File: config.mk
export PLATFORM = ihp-sg13g2
export DESIGN_NAME = tjmono_data_tx_emu
export DESIGN_NICKNAME = d
export VERILOG_FILES = /design/src/rtl/tjmono_tx_pkg.sv /design/src/rtl/tjmono_data_tx_emu_gray_enc6.sv /design/src/rtl/tjmono_data_tx_emu.sv
export SDC_FILE = /design/constraint.sdc
export NUM_CORES = 1
export LEC_CHECK = 0
export ABC_AREA = 0
export ABC_CLOCK_PERIOD_IN_PS = 2910
export BUFFER_PORTS_ARGS = -buffer_cell sg13g2_buf_2
export CORE_AREA = 25 25 292 495
export CTS_CLUSTER_SIZE = 6
export DETAILED_ROUTE_END_ITERATION = 8
export DIE_AREA = 0 0 317 520
export GPL_ROUTABILITY_DRIVEN = 0
export PLACE_DENSITY = 0.56
export RECOVER_POWER = 25
export SYNTH_ARGS = -nofsm -noshare
export SYNTH_HDL_FRONTEND = slang
export SYNTH_SLANG_ARGS = --single-unit
export TNS_END_PERCENT = 50
File: constraint.sdc
create_clock -name RX_CLK -period 2.91 [get_ports RX_CLK]
set_input_delay 0.4365 -clock RX_CLK [delete_from_list [all_inputs] [get_ports RX_CLK]]
set_output_delay 0.4365 -clock RX_CLK [all_outputs]
set_load 0.01 [all_outputs]
File: src/rtl/tjmono_tx_pkg.sv
// Shared word layout, FSM state type and small helpers for the TJ-Monopix
// serial readout transmitter emulator.
package tjmono_tx_pkg;

  localparam int COL_W  = 6;
  localparam int ROW_W  = 9;
  localparam int TS_W   = 6;
  localparam int WORD_W = COL_W + ROW_W + 2 * TS_W;

  localparam int TE_LSB  = 0;
  localparam int LE_LSB  = TE_LSB + TS_W;
  localparam int ROW_LSB = LE_LSB + TS_W;
  localparam int COL_LSB = ROW_LSB + ROW_W;

  typedef enum logic [1:0] {
    ST_IDLE  = 2'd0,
    ST_DELAY = 2'd1,
    ST_SHIFT = 2'd2
  } tx_state_e;

  function automatic logic [7:0] sat_inc8(input logic [7:0] v);
    return (v == 8'hFF) ? v : v + 8'd1;
  endfunction

endpackage

File: src/rtl/tjmono_data_tx_emu_gray_enc6.sv
// Combinational 6-bit binary to Gray code converter for hit timestamps.
module gray_enc6
  import tjmono_tx_pkg::*;
(
  input  logic [TS_W-1:0] bin,
  output logic [TS_W-1:0] gray
);

  assign gray = bin ^ (bin >> 1);

endmodule

File: src/rtl/tjmono_data_tx_emu.sv
// Chip-side emulator of the TJ-Monopix token/freeze/read serial readout:
// buffers hits, raises TOKEN, honours FREEZE and shifts one word per READ edge.
module tjmono_data_tx_emu
  import tjmono_tx_pkg::*;
#(
  parameter int DEPTH   = 16,
  parameter int TX_DLY  = 2,
  parameter bit GRAY_EN = 1'b1
) (
  input  logic       RX_CLK,
  input  logic       RST_N,
  input  logic       HIT_WR,
  input  logic [5:0] HIT_COL,
  input  logic [8:0] HIT_ROW,
  input  logic [5:0] HIT_LE,
  input  logic [5:0] HIT_TE,
  input  logic       READ,
  input  logic       FREEZE,
  output logic       TOKEN,
  output logic       DATA,
  output logic       BUSY,
  output logic [7:0] LOST_CNT,
  output logic [7:0] UNDERRUN_CNT
);

  localparam int AW = $clog2(DEPTH);
  localparam int CW = AW + 1;
  localparam logic [CW-1:0] FULL_CNT = CW'(DEPTH);
  localparam logic [7:0]    DLY_LAST = 8'((TX_DLY >= 2) ? TX_DLY - 2 : 0);

  logic [TS_W-1:0] le_gray, te_gray, le_enc, te_enc;
  logic [WORD_W-1:0] hit_word, rd_word;

  logic read_s1_q, read_s2_q, read_s3_q;
  logic frz_s1_q, frz_s2_q, frz_s3_q;
  logic read_edge, frz_edge;

  logic [WORD_W-1:0] mem_q [DEPTH];
  logic [AW-1:0] wr_ptr_q, wr_ptr_d, rd_ptr_q, rd_ptr_d;
  logic [CW-1:0] fifo_cnt_q, fifo_cnt_d, frz_cnt_q, frz_cnt_d;
  logic [7:0] lost_cnt_q, lost_cnt_d, underrun_cnt_q, underrun_cnt_d;
  logic token_q, token_d;

  tx_state_e state_q, state_d;
  logic [WORD_W-1:0] shreg_q, shreg_d;
  logic [4:0] bit_cnt_q, bit_cnt_d;
  logic [7:0] dly_cnt_q, dly_cnt_d;
  logic data_q, data_d, busy_q, busy_d;

  logic fifo_empty, fifo_full, pop, push, lost_evt, underrun_evt;

  gray_enc6 u_gray_le (.bin(HIT_LE), .gray(le_gray));
  gray_enc6 u_gray_te (.bin(HIT_TE), .gray(te_gray));

  assign le_enc   = GRAY_EN ? le_gray : HIT_LE;
  assign te_enc   = GRAY_EN ? te_gray : HIT_TE;
  assign hit_word = {HIT_COL, HIT_ROW, le_enc, te_enc};
  assign rd_word  = mem_q[rd_ptr_q];

  assign read_edge  = read_s2_q & ~read_s3_q;
  assign frz_edge   = frz_s2_q & ~frz_s3_q;
  assign fifo_empty = (fifo_cnt_q == '0);
  assign fifo_full  = (fifo_cnt_q == FULL_CNT);

  // READ edges arriving while a word is in flight fall through every branch.
  always_comb begin
    state_d      = state_q;
    shreg_d      = shreg_q;
    bit_cnt_d    = bit_cnt_q;
    dly_cnt_d    = dly_cnt_q;
    data_d       = 1'b0;
    pop          = 1'b0;
    underrun_evt = 1'b0;
    case (state_q)
      ST_IDLE: begin
        if (read_edge) begin
          pop          = !fifo_empty;
          underrun_evt = fifo_empty;
          shreg_d      = fifo_empty ? '0 : rd_word;
          dly_cnt_d    = '0;
          bit_cnt_d    = '0;
          if (TX_DLY == 1) begin
            state_d = ST_SHIFT;
            data_d  = shreg_d[WORD_W-1];
            shreg_d = {shreg_d[WORD_W-2:0], 1'b0};
          end else begin
            state_d = ST_DELAY;
          end
        end
      end
      ST_DELAY: begin
        if (dly_cnt_q == DLY_LAST) begin
          state_d   = ST_SHIFT;
          data_d    = shreg_q[WORD_W-1];
          shreg_d   = {shreg_q[WORD_W-2:0], 1'b0};
          bit_cnt_d = '0;
        end else begin
          dly_cnt_d = dly_cnt_q + 8'd1;
        end
      end
      ST_SHIFT: begin
        if (bit_cnt_q == 5'(WORD_W - 1)) begin
          state_d = ST_IDLE;
        end else begin
          data_d    = shreg_q[WORD_W-1];
          shreg_d   = {shreg_q[WORD_W-2:0], 1'b0};
          bit_cnt_d = bit_cnt_q + 5'd1;
        end
      end
      default: state_d = ST_IDLE;
    endcase
    busy_d = (state_d != ST_IDLE);
  end

  // A pop in the same cycle frees the slot, so a write at full is not lost.
  always_comb begin
    push           = HIT_WR && (!fifo_full || pop);
    lost_evt       = HIT_WR && fifo_full && !pop;
    wr_ptr_d       = push ? wr_ptr_q + AW'(1) : wr_ptr_q;
    rd_ptr_d       = pop ? rd_ptr_q + AW'(1) : rd_ptr_q;
    fifo_cnt_d     = fifo_cnt_q;
    if (push && !pop) fifo_cnt_d = fifo_cnt_q + CW'(1);
    if (pop && !push) fifo_cnt_d = fifo_cnt_q - CW'(1);
    lost_cnt_d     = lost_evt ? sat_inc8(lost_cnt_q) : lost_cnt_q;
    underrun_cnt_d = underrun_evt ? sat_inc8(underrun_cnt_q) : underrun_cnt_q;
    frz_cnt_d      = frz_cnt_q;
    if (frz_edge) begin
      frz_cnt_d = fifo_cnt_q - CW'(pop);
    end else if (pop && frz_s2_q && (frz_cnt_q != '0)) begin
      frz_cnt_d = frz_cnt_q - CW'(1);
    end
    token_d = frz_s2_q ? (frz_cnt_d != '0) : (fifo_cnt_d != '0);
  end

  always_ff @(posedge RX_CLK) begin
    if (push) mem_q[wr_ptr_q] <= hit_word;
  end

  always_ff @(posedge RX_CLK or negedge RST_N) begin
    if (!RST_N) begin
      read_s1_q      <= 1'b0;
      read_s2_q      <= 1'b0;
      read_s3_q      <= 1'b0;
      frz_s1_q       <= 1'b0;
      frz_s2_q       <= 1'b0;
      frz_s3_q       <= 1'b0;
      wr_ptr_q       <= '0;
      rd_ptr_q       <= '0;
      fifo_cnt_q     <= '0;
      frz_cnt_q      <= '0;
      lost_cnt_q     <= '0;
      underrun_cnt_q <= '0;
      token_q        <= 1'b0;
      state_q        <= ST_IDLE;
      shreg_q        <= '0;
      bit_cnt_q      <= '0;
      dly_cnt_q      <= '0;
      data_q         <= 1'b0;
      busy_q         <= 1'b0;
    end else begin
      read_s1_q      <= READ;
      read_s2_q      <= read_s1_q;
      read_s3_q      <= read_s2_q;
      frz_s1_q       <= FREEZE;
      frz_s2_q       <= frz_s1_q;
      frz_s3_q       <= frz_s2_q;
      wr_ptr_q       <= wr_ptr_d;
      rd_ptr_q       <= rd_ptr_d;
      fifo_cnt_q     <= fifo_cnt_d;
      frz_cnt_q      <= frz_cnt_d;
      lost_cnt_q     <= lost_cnt_d;
      underrun_cnt_q <= underrun_cnt_d;
      token_q        <= token_d;
      state_q        <= state_d;
      shreg_q        <= shreg_d;
      bit_cnt_q      <= bit_cnt_d;
      dly_cnt_q      <= dly_cnt_d;
      data_q         <= data_d;
      busy_q         <= busy_d;
    end
  end

  assign TOKEN        = token_q;
  assign DATA         = data_q;
  assign BUSY         = busy_q;
  assign LOST_CNT     = lost_cnt_q;
  assign UNDERRUN_CNT = underrun_cnt_q;

endmodule
; ---- Word level (Yosys, flattened, before mapping)
; Memory sizes are Yosys's and may differ from the RTL's.
; Index checks and enable logic that the tools add are counted.
; W data, S select, Z words.
[classes]
bitwise = 8
reduce_logical = 25
add_sub_neg = 10
mux = 30
eq_ne = 10
[ops]
columns = cell, n
row1 = $mux W27, 4
row2 = $pmux W27 S3, 1
row3 = $mux W5, 7
row4 = $add A8 B1 Y8 const B, 3
row5 = $eq A8 B8 Y1 const B, 2
row6 = $mux W8, 2
row7 = $pmux W8 S2, 1
row8 = $pmux W5 S3, 1
row9 = $reduce_bool A5 Y1, 3
row10 = $xor A6 B5 Y6, 2
row11 = $add A5 B1 Y5 const B, 2
row12 = $eq A5 B5 Y1 const B, 2
row13 = $sub A5 B1 Y5 const B, 2
row14 = $mux W1, 9
row15 = $add A4 B1 Y4 const B, 2
row16 = $logic_not A8 Y1, 1
row17 = $ne A2 B2 Y1 const B, 4
row18 = $logic_and A1 B1 Y1, 7
row19 = $mux W2, 3
row20 = $pmux W2 S3, 1
row21 = $logic_not A5 Y1, 1
row22 = $sub A5 B1 Y5, 1
row23 = $logic_not A1 Y1, 4
row24 = $not A1 Y1, 4
row25 = other kinds (11), 14
[word_totals]
memories = 1
elab_cells = 103
ff_bits = 85
mem_bits_rw = 432
[memory_table]
columns = memory, words, word_bits, rd, rd_clocked_by_memory_dff, wr, line
row1 = mem_q, 16, 27, 1, 0, 1, tjmono_data_tx_emu.sv:38  ; logic [WORD_W-1:0] mem_q [DEPTH];

; ---- Longest topological paths before layout
; Gate-level depths: netlist of run 1.
[logic_depth]
depth_word = 11
ltp_mapped = 13
mapped_depth_nobuf = 6

; ---- Modules after synthesis
; Synthesis of run 1 repeated with hierarchy kept, for this count alone.
[hier_totals]
cells_unflattened = 1616
area_unflattened_um2 = 43825.6
[modules_own_cells]
columns = mod, area_per_inst_um2, cells_per_inst, instances
row1 = tjmono_data_tx_emu, 43665.9, 1604, 1
row2 = gray_enc6, 79.8, 6, 2

; ---- Worst setup path before layout of run 1
; OpenSTA, ideal clock, no wires.
[synth_path]
path_type = register -> register
startpoint = reg state_q[0]
endpoint = mem mem_q[15][16] (netlist name)
setup_time_ns = 0.118
required_time_ns = 2.792
arrival_time_ns = 1.376
slack_ns = 1.416
stages_incl_launch_ff = 13
path_cell_list = dfrbpq_1 buf_4 or2_1 buf_4 nor2_2 buf_4 o21ai_1 buf_8 buf_16 or4_2 buf_16 buf_16 mux2_1
[synth_between]
elab_chain_len = 6
[synth_lines]
columns = element, line
row1 = "start, declared", tjmono_data_tx_emu.sv:44  ; tx_state_e state_q, state_d;
row2 = "start signal, assigned", tjmono_data_tx_emu.sv:174  ; state_q <= state_d;
row3 = $logic_not A2 Y1, tjmono_data_tx_emu.sv:74  ; case (state_q)
row4 = $mux W1, tjmono_data_tx_emu.sv:74
row5 = $logic_or A1 B1 Y1, tjmono_data_tx_emu.sv:117  ; push = HIT_WR && (!fifo_full || pop);
row6 = $logic_and A1 B1 Y1, tjmono_data_tx_emu.sv:117
row7 = $mux W1, tjmono_data_tx_emu.sv:136  ; if (push) mem_q[wr_ptr_q] <= hit_word;
row8 = $mux W1 (implied by the code), tjmono_data_tx_emu.sv:136
row9 = "end, declared", tjmono_data_tx_emu.sv:38
; Every way passes these cells.

; ---- Worst setup path in the final report of run 1
[layout_path]
startpoint = reg fifo_cnt_q[1]
endpoint = mem mem_q[5][5] (netlist name)
[layout_between]
elab_chain_len = 8
word_cells_on_any_way = 10
classes_between = eq/ne: 1 / mux: 4 / reduce/logical: 5
[layout_lines]
columns = element, line
row1 = "start, declared", tjmono_data_tx_emu.sv:40  ; logic [CW-1:0] fifo_cnt_q, fifo_cnt_d, frz_cnt_q, frz_cnt_d;
row2 = "start signal, assigned", tjmono_data_tx_emu.sv:169  ; fifo_cnt_q <= fifo_cnt_d;
row3 = $logic_not A5 Y1, tjmono_data_tx_emu.sv:62  ; assign fifo_empty = (fifo_cnt_q == '0);
row4 = $logic_not A1 Y1, tjmono_data_tx_emu.sv:77  ; pop = !fifo_empty;
row5 = $mux W1, tjmono_data_tx_emu.sv:76  ; if (read_edge) begin
row6 = $mux W1, tjmono_data_tx_emu.sv:74
row7 = $logic_or A1 B1 Y1 *, tjmono_data_tx_emu.sv:117
row8 = $logic_and A1 B1 Y1 *, tjmono_data_tx_emu.sv:117
row9 = $mux W1 *, tjmono_data_tx_emu.sv:136
row10 = $mux W1 (implied by the code) *, tjmono_data_tx_emu.sv:136
; Every way passes the cells marked *; elsewhere a longest branch is shown, timed or not.

==> metrics.cfg, run 1 <==
[clocking]
postCtsSetupBuffers = 0
cts_tree = built
cts_buffer_depth = 3
cts.sinks = 517
ctsResizeCount = 0
h-tree-depth = 4
clkLatencyLatePin_ns = 0.34
cts_root_buffer = buf_16
cts_made_buffers = 104
postCtsHoldBufs = 0
clk_pin_slew_ns = 0.02

[global_route]
grt_pass1_wl_mm = 124
grt_pass1_vias = 16048
antenna_found_initial = 0
groute.usage.overall_pct = 6.46
grt_overflow = 0
grt_start_max_net_pins = 17

[route]
vias_per_cell = 6.22
drc_errors = 0
drtPass1Iterations = 4
vias = 15070
avgRoutedWirePerCell_um = 33.8
drtAntennaViolNets = 0
drt_wl_total_mm = 82.0
drtIter0Drc = 825

[final_layout]
register_area_mm2 = 0.0253
multi_input_area_mm2 = 0.0160
fin_nets = 2447
layout_common_cells = dfrbpq_1, tiehi, mux2_1, buf_1, a21oi_1
layout_commonest_cell = dfrbpq_1
n_antenna_cell = 0
drive_gt1_share_pct = 7.43
postLayoutCoreUtil_pct = 42.0
areaGrowthSynthToFinish_pct = 16.8
fillers = 7143

[setup_path]
critical_path.cell_chain = nor4_2 -> nand2_2 -> o21ai_1 -> buf_1 -> buf_1 -> nor4_1 -> buf_1 -> buf_1 -> mux2_1
critPathMaxStageDelay_ns = 0.44
start_kind = flip-flop
path_class = reg -> reg
crit_top_cell = buf_1
cp_slowest_cell = o21ai_1
crit_required_ns = 3.12
arrival_ns = 2.57
crit_fanout = 8
cp_top_family = buffers and inverters
critPathBufInv = 4
end_kind = flip-flop

[die]
die_area_mm2 = 0.165
core_mm2 = 0.124
start_util_pct = 35.9
taps = 0
pin_count = 51
die_h_um = 520
die_x_um = 317
rows = 123

[worst_hold_path]
hold_path.class = in -> reg

[flow_run]
drv_cap = 0

[pwr]
leakage_nw = 4860
p_clk_share_pct = 26.4
switchingPower_mw = 6.74
power_density_mw_per_mm2 = 588
combPwrFrac_pct = 23.4
seqPwrFrac_pct = 50.2
swShare_pct = 22.1
vdd_drop_max_v = 0.0124
p_int_mw = 23.8

[timing]
tightest_slew_ns = 0.699
setup_tns_ns = 0
fmax_mhz = 425
finClkSkew_ns = 0.0105
drv_fanout = 1
relSlewSlack_pct = 72.1
final_hold_viol_count = 0
period_share_pct = 80.9
finalSetupViolations = 0
finalMaxSlewViolations = 0
period_needed_ns = 2.36
grt_setup_unrepaired = false

[place]
port_buffers = 50
hpwl_mm = 61.3

[logic_synthesis]
synthCells = 1805
synth_area_leaders = dfrbpq_1, mux4_1, mux2_1
syn_area_mm2 = 0.0445
synth_top_flop_cell = dfrbpq_1
avgSynthCellArea_um2 = 24.7
ys_types = 40
synth_top_area_share_pct = 56.9
synth_warnings = 1
yosys_register_bits = 517
yosys.area.top_type = dfrbpq_1
ys_seq_area_share_pct = 56.9

[run_status]
violations = fanout limit
outcome = finished with violations

==> through the flow <==
step | instance area [um^2] | total power [mW] | worst slack, ns | hold WS, ns | cells
final | 52000 | 30.5 | 0.555 | 0.193 | 2424
after global routing | 52000 | 31.8 | 0.309 | 0.113 | 2424
after CTS | 52000 | 30.7 | 0.527 | 0.111 | 2424
after detailed placement | 46900 | 22.6 | 0.523 | 0.190 | 2309
after global placement | 46900 | 22.4 | 0.598 | 0.193 | 2309
after floorplan | 47600 | 20.8 | 1.42 | 0.184 | 2236
==> layer usage <==
| layer | global-route usage, % | routed length (um) | vias to the layer above |
|---|---|---|---|
| Metal1 | - | - | 7847 |
| Metal2 | 17.8 | 49500 | 7017 |
| Metal5 | 0 | 0 | - |
| Metal4 | 0.0761 | 1360 | 0 |
| Metal3 | 8.84 | 31100 | 206 |
==> cell families after synthesis <==
kind of cell,share of synthesized area (%)
simple gates,6.27
xor+xnor,0.979
compound gates,5.96
flops,56.9
buf+inv,7.05
other cells,0.0163
mux,22.8
==> cell usage after synthesis (all sizes together) (2+ instances only) <==
cell type    n
a221oi      28
nor2       144
a21o         6
nand2       69
nor4        23
nand3       25
a21oi      160
and3         2
nor3         8
and2        10
mux4       135
nand2b       9
xor2         5
or2          6
o21ai       73
nor2b        9
a22oi        5
xnor2       25
or4          5
dfrbpq     517
nand3b       3
inv         38
nand4        9
buf        211
or3          2
mux2       276
==> power by group through the flow <==
| stage | registers [mW] | clock network [mW] | logic [mW] |
|---|---|---|---|
| 6_report | 15.3 | 8.06 | 7.15 |
| 4_1_cts | 15.4 | 8.13 | 7.23 |
| 5_1_grt | 15.6 | 8.40 | 7.80 |
| 2_1_floorplan | 14.9 | 0 | 5.98 |
| 3_5_place_dp | 15.4 | 0 | 7.17 |
| 3_3_place_gp | 15.3 | 0 | 7.09 |
==> registers in the layout (all words and copies together), names as in the netlist, 4 cells and up <==
signal / flops
UNDERRUN_CNT: 8
bit_cnt_q: 5
rd_ptr_q: 4
frz_cnt_q: 5
LOST_CNT: 8
dly_cnt_q: 8
wr_ptr_q: 4
fifo_cnt_q: 5
mem_q: 432
shreg_q: 27
==> area by class of cell <==
| cell class | instances | share of cell area [%] |
|---|---|---|
| timing repair buffer | 284 | 4.15 |
| multi-input combinational | 1038 | 30.8 |
| tie | 432 | 6.03 |
| inverter | 38 | 0.401 |
| clock inverter | 2 | 0.0314 |
| sequential | 517 | 48.7 |
| clock buffer | 113 | 9.86 |
==> final timing paths <==
kind | from | to | slack, ns | cells past startpoint
worst max-delay path | fifo_cnt_q[1]$_DFF_PN0_ | mem_q[5][5]$_DFFE_PP_ | 0.55 | 9
worst min-delay path | READ | read_s1_q$_DFF_PN0_ | 0.19 | 1
worst max register to register | fifo_cnt_q[1]$_DFF_PN0_ | mem_q[5][5]$_DFFE_PP_ | 0.55 | 9
worst min register to register | frz_s1_q$_DFF_PN0_ | frz_s2_q$_DFF_PN0_ | 0.20 | 0
max in group asynchronous | RST_N | shreg_q[16]$_DFFE_PN0P_ | 1.63 | 4
min in group asynchronous | RST_N | read_s1_q$_DFF_PN0_ | 0.44 | 1
Note: power is estimated with default switching activity, not from simulation.
==> run 2, diff against run 1 <==
ABC_CLOCK_PERIOD_IN_PS = 2300   (was 2910)
clock period = 2.3 ns   (was 2.91 ns; I/O delays follow)
==> run 2 against run 1 <==
Compared with the run above: the flow still finishes with violations (fanout limit); design area rose by 0.85%; total power rose by 27%; critical path depth did not move; worst setup slack got worse by 0.39 ns; final cell count rose by 0.78%; non-clock buffer count rose by 19; sequential power rose by 27%; maximum frequency rose by 10%; sequential share of layout area fell by 0.41 points; via count rose by 1.3%.
==> metrics.cfg, run 2 (same netlist as run 1, synthesis figures left out) <==
[die]
pin_count = 51  ; unchanged
die_area_mm2 = 0.165  ; unchanged
die_x_um = 317  ; unchanged
rows = 123  ; unchanged
taps = 0  ; unchanged
start_util_pct = 35.9  ; unchanged
core_mm2 = 0.124  ; unchanged
die_h_um = 520  ; unchanged

[pwr]
power_density_mw_per_mm2 = 740  ; +26%
p_total_mw = 38.8  ; +27%
vdd_drop_max_v = 0.00749  ; -40%
leakage_nw = 4840  ; -0.49%

[global_route]
grt_overflow = 0  ; unchanged
grt_start_max_net_pins = 17  ; unchanged
grt_pass1_wl_mm = 125  ; +0.96%
antenna_found_initial = 0  ; unchanged
groute.usage.overall_pct = 6.54  ; +0.079 points
grt_pass1_vias = 16129  ; +0.50%

[timing]
fmax_mhz = 469  ; +10%
tightest_slew_ns = 0.606  ; -0.0931 ns
grt_setup_unrepaired = false
final_hold_viol_count = 0  ; unchanged
finalSetupViolations = 0  ; unchanged
setup_slack_ns = 0.168  ; -0.387 ns
finalMaxSlewViolations = 0  ; unchanged
drv_fanout = 1  ; unchanged
relSlewSlack_pct = 75.8  ; +3.7 points
period_share_pct = 92.7  ; +12 points
period_needed_ns = 2.13  ; -0.223 ns
setup_tns_ns = 0  ; unchanged
finClkSkew_ns = 0.0107  ; +0.000176 ns

[worst_hold_path]
hold_path.class = in -> reg

[clocking]
postCtsSetupBuffers = 0  ; unchanged
cts_tree = built
cts_made_buffers = 104  ; unchanged
h-tree-depth = 4  ; unchanged
clk_pin_slew_ns = 0.02  ; about the same
cts_root_buffer = buf_16
ctsResizeCount = 0  ; unchanged
cts_buffer_depth = 3  ; unchanged
clkLatencyLatePin_ns = 0.34  ; about the same
postCtsHoldBufs = 0  ; unchanged
cts.sinks = 517  ; unchanged

[final_layout]
postLayoutCoreUtil_pct = 42.3  ; +0.36 points
largest_reg_flops = 432  ; unchanged
layout_common_cells = dfrbpq_1, tiehi, mux2_1, buf_1, a21oi_1
n_antenna_cell = 0  ; unchanged
layout_commonest_cell = dfrbpq_1
drive_gt1_share_pct = 9.01  ; +1.6 points
register_area_mm2 = 0.0253  ; unchanged
reg_top3 = mem_q x432, shreg_q x27
fin_area_mm2 = 0.0524  ; +0.85%
largest-register = mem_q
multi_input_area_mm2 = 0.0160  ; about the same
areaGrowthSynthToFinish_pct = 17.8
fillers = 7161  ; +0.25%
fin_nets = 2466  ; +0.78%

[route]
drc_errors = 0  ; unchanged
drtPass1Iterations = 6  ; +2
drt_wl_total_mm = 82.8  ; +0.98%
avgRoutedWirePerCell_um = 33.9  ; +0.19%
vias = 15262  ; +1.3%
drtIter0Drc = 792  ; -4.0%
drtAntennaViolNets = 0  ; unchanged
vias_per_cell = 6.25  ; +0.49%

[flow_run]
drv_cap = 0  ; unchanged

[setup_path]
rrSetupSlack_ns = 0.17  ; -0.39 ns
crit_fanout = 8  ; unchanged
end_kind = flip-flop
start_kind = flip-flop
arrival_ns = 2.34  ; -0.23 ns
path_class = reg -> reg
crit_required_ns = 2.51  ; -0.61 ns

[run_status]
outcome = finished with violations
violations = fanout limit

[place]
port_buffers = 50  ; unchanged
preCtsSetupSlack_ns = 0.120  ; -0.403 ns
hpwl_mm = 62.2  ; +1.5%
dpl-instance-area_mm2 = 0.0473  ; +0.92%

==> run 2: worst paths after layout <==
check / startpoint / to / cells past startpoint
worst min-delay path: READ / read_s1_q$_DFF_PN0_ / 1
worst max register to register: fifo_cnt_q[1]$_DFF_PN0_ / mem_q[12][26]$_DFFE_PP_ / 9
worst min register to register: frz_s1_q$_DFF_PN0_ / frz_s2_q$_DFF_PN0_ / 0
min in group asynchronous: RST_N / frz_cnt_q[3]$_DFF_PN0_ / 1
worst max-delay path: fifo_cnt_q[1]$_DFF_PN0_ / mem_q[12][26]$_DFFE_PP_ / 9
max in group asynchronous: RST_N / shreg_q[14]$_DFFE_PN0P_ / 3
==> run 2: through the flow <==
stage | hold slack, ns | std cells
2_1_floorplan | 0.184 | 2236
3_3_place_gp | 0.191 | 2328
3_5_place_dp | 0.184 | 2328
4_1_cts | 0.0301 | 2443
5_1_grt | 0.0242 | 2443
6_report | 0.103 | 2443
==> run 2: worst max-delay path, cell delays in order (launching register included) <==
cell      delay (ns)
dfrbpq_1        0.23
nor4_2          0.19
nand2_1         0.11
o21ai_1         0.42
buf_4           0.26
buf_8           0.10
or4_2           0.17
buf_1           0.12
buf_1           0.19
mux2_1          0.20
==> run 2: power breakdown <==
part           internal (mW)  switching [mW]
Combinational           5.26            3.88
Sequential              17.9            1.57
Clock                   7.12            3.11
==> run 2: final cells by class <==
type / instances / share of cell area, %
Clock inverter: 2 / 0.0312
Tie cell: 432 / 5.98
Multi-Input combinational cell: 1038 / 30.5
Inverter: 38 / 0.398
Clock buffer: 113 / 9.78
Timing Repair Buffer: 303 / 4.94
Sequential cell: 517 / 48.3
==> run 2: metal layers <==
layer   vias up  track usage [%]  wire length (um)
Metal5        -                0                10
Metal1     7882                -                 -
Metal2     7149             18.2             50100
Metal4        4           0.0584              1460
Metal3      227             8.85             31100
==> run 3, diff against run 2 <==
CAP_MARGIN = 15   (was unset)
PLACE_DENSITY = 0.64   (was 0.56)
REMOVE_ABC_BUFFERS = 1   (was unset)
==> run 3 against run 2 <==
Compared with the run above: critical path depth unchanged; die area unchanged; register-to-register slack improved by 0.07 ns; the run still ends with fanout limit unresolved; maximum frequency increased by 3.4%; sequential cell count unchanged; core utilization about the same; non-clock buffer count increased by 18; clock skew increased by 0.0039 ns; total power increased by 0.31%; design area about the same; clock-buffer cell count unchanged; worst hold slack got worse by 0.00054 ns.
==> metrics.cfg, run 3 (same netlist as run 1, synthesis figures left out) <==
[run_status]
outcome = finished with violations
violations = fanout limit

[die]
rows = 123  ; unchanged
taps = 0  ; unchanged
die_x_um = 317  ; unchanged
pin_count = 51  ; unchanged
core_mm2 = 0.124  ; unchanged
die_h_um = 520  ; unchanged
die_area_mm2 = 0.165  ; unchanged
start_util_pct = 35.9  ; unchanged

[global_route]
antenna_found_initial = 0  ; unchanged
grt_overflow = 0  ; unchanged
groute.usage.overall_pct = 6.51  ; -0.028 points
grt_pass1_vias = 16329  ; +1.2%
grt_pass1_wl_mm = 125  ; about the same
grt_start_max_net_pins = 17  ; unchanged

[clocking]
clk_pin_slew_ns = 0.02  ; about the same
ctsResizeCount = 0  ; unchanged
h-tree-depth = 4  ; unchanged
clkLatencyLatePin_ns = 0.34  ; about the same
cts.sinks = 517  ; unchanged
cts_made_buffers = 104  ; unchanged
cts_root_buffer = buf_16
cts_buffer_depth = 3  ; unchanged
cts_tree = built

[setup_path]
crit_required_ns = 2.51  ; about the same
rrSetupSlack_ns = 0.24  ; +0.07 ns
critical_path.cell_chain = or2_1 -> nor2_1 -> o21ai_1 -> buf_1 -> nor4_1 -> buf_2 -> buf_1 -> buf_1 -> a21oi_1
r2r_end = mem_q[8][2]$_DFFE_PP_
end_kind = flip-flop
critPathMaxStageDelay_ns = 0.35  ; -0.07 ns
crit_fanout = 8  ; unchanged
r2r_cells = 9  ; unchanged
crit_top_cell = buf_1
reg2reg_from = state_q[0]$_DFF_PN0_
cp_slowest_cell = nor4_1
path_class = reg -> reg
arrival_ns = 2.27  ; -0.07 ns
start_kind = flip-flop

[route]
vias = 15519  ; +1.7%
metal4_length_mm = 1.81  ; +24%
avgRoutedWirePerCell_um = 33.6  ; -0.75%
top_layer_used = Metal4
vias_per_cell = 6.31  ; +0.94%
drtIter0Drc = 943  ; +19%
drc_errors = 0  ; unchanged
drt_wl_total_mm = 82.7  ; about the same
wl_metal2_mm = 50.0  ; -0.36%
wl_metal3_mm = 31.0  ; -0.54%
drtAntennaViolNets = 0  ; unchanged
drtPass1Iterations = 5  ; -1

[timing]
finalSetupViolations = 0  ; unchanged
fmax_mhz = 485  ; +3.4%
tightest_slew_ns = 0.389  ; -0.217 ns
finalMaxSlewViolations = 0  ; unchanged
finClkSkew_ns = 0.0146  ; +0.00391 ns
period_share_pct = 89.6  ; -3.1 points
whs_ns = 0.102  ; -0.000538 ns
relSlewSlack_pct = 84.5  ; +8.7 points
period_needed_ns = 2.06  ; -0.0703 ns
final_hold_viol_count = 0  ; unchanged
drv_fanout = 1  ; unchanged
grt_setup_unrepaired = false

[final_layout]
layout_commonest_cell = dfrbpq_1
final_cell_count_no_fill = 2461  ; +0.74%
largest_reg_flops = 432  ; unchanged
reg_top3 = mem_q x432, shreg_q x27
fillers = 7046  ; -1.6%
areaGrowthSynthToFinish_pct = 17.8  ; about the same
multi_input_area_mm2 = 0.0160  ; -0.12%
layout_common_cells = dfrbpq_1, tiehi, mux2_1, buf_1, a21oi_1
fin_nets = 2484  ; +0.73%
drive_gt1_share_pct = 8.53  ; -0.47 points
register_area_mm2 = 0.0253  ; unchanged
largest-register = mem_q
n_antenna_cell = 0  ; unchanged

[pwr]
leakage_nw = 4860  ; +0.42%
power_density_mw_per_mm2 = 743  ; +0.32%
vdd_drop_max_v = 0.00931  ; +24%

[worst_hold_path]
worst_hold_path.num_cells = 1  ; unchanged
min_from = READ
hold_path.class = in -> reg
hold_path_end = read_s1_q$_DFF_PN0_

[flow_run]
drv_cap = 0  ; unchanged

[place]
place_inst = 2345  ; +0.73%
hpwl_mm = 62.4  ; +0.23%
port_buffers = 50  ; unchanged

run 3: cell types whose count changed in the layout (fill, tap and decap cells not counted), sizes merged:
| cell | delta |
|---|---|
| dlygate4sd3 | +1 |
| buf | +17 |
run 3: layout make-up:
| cell class | instances | share of cell area (%) |
|---|---|---|
| tie cells | 432 | 5.98 |
| clock buffers | 113 | 9.78 |
| clock inverters | 2 | 0.0312 |
| flip-flops and latches | 517 | 48.3 |
| inverters | 38 | 0.398 |
| repair buffers | 321 | 4.96 |
| multi-input cells | 1038 | 30.5 |
run 3: repair_timing:
item | in CTS | in global routing
setup buffers | 0 | 0
hold buffers | 0 | 1
endpoints found under the hold margin | 0 | 1
run 3: worst max-delay path by stage:
stage / to / start / depth (start not counted) / slack, ns
after CTS: mem_q[8][2]$_DFFE_PP_ / state_q[0]$_DFF_PN0_ / 9 / 0.28
after global placement: mem_q[8][5]$_DFFE_PP_ / state_q[0]$_DFF_PN0_ / 8 / 0.32
after floorplan: shreg_q[10]$_DFFE_PN0P_ / rd_ptr_q[0]$_DFFE_PN0P_ / 4 / -2.13
after global routing: mem_q[9][8]$_DFFE_PP_ / fifo_cnt_q[1]$_DFF_PN0_ / 10 / 0.11
final: mem_q[8][2]$_DFFE_PP_ / state_q[0]$_DFF_PN0_ / 9 / 0.24
after detailed placement: mem_q[8][2]$_DFFE_PP_ / state_q[0]$_DFF_PN0_ / 9 / 0.30
run 3: metal layers:
metal   track usage, %  up-vias
Metal3            8.71      253
Metal1               -     7925
Metal4           0.127        0
Metal5               0        -
Metal2            18.2     7341
run 3: power breakdown:
group	internal (mW)	total [mW]	switching, mW
registers	17.9	19.4	1.57
logic	5.24	9.27	4.03
clock network	7.11	10.2	3.09
total	30.2	38.9	8.70
run 3: worst max-delay path: cells and delay by family (launching register included):
family / cells / cell delay (ns)
buffers and inverters: 4 / 0.79
AND/OR/NAND/NOR: 3 / 0.62
AO/OA/AOI/OAI: 2 / 0.31
flip-flops: 1 / 0.20
run 3: through the flow:
| step | utilization [%] | setup TNS, ns | cell area [um^2] | total power [mW] | worst slack, ns |
|---|---|---|---|---|---|
| 2_1_floorplan | - | -251.08 | 44700 | 26.7 | -2.13 |
| 3_3_place_gp | 38.2 | 0 | 47300 | 28.5 | 0.322 |
| 3_5_place_dp | 38.2 | 0 | 47300 | 28.8 | 0.296 |
| 4_1_cts | 42.4 | 0 | 52500 | 39.1 | 0.282 |
| 5_1_grt | 42.3 | 0 | 52400 | 40.4 | 0.112 |
| 6_report | 42.3 | 0 | 52400 | 38.9 | 0.238 |
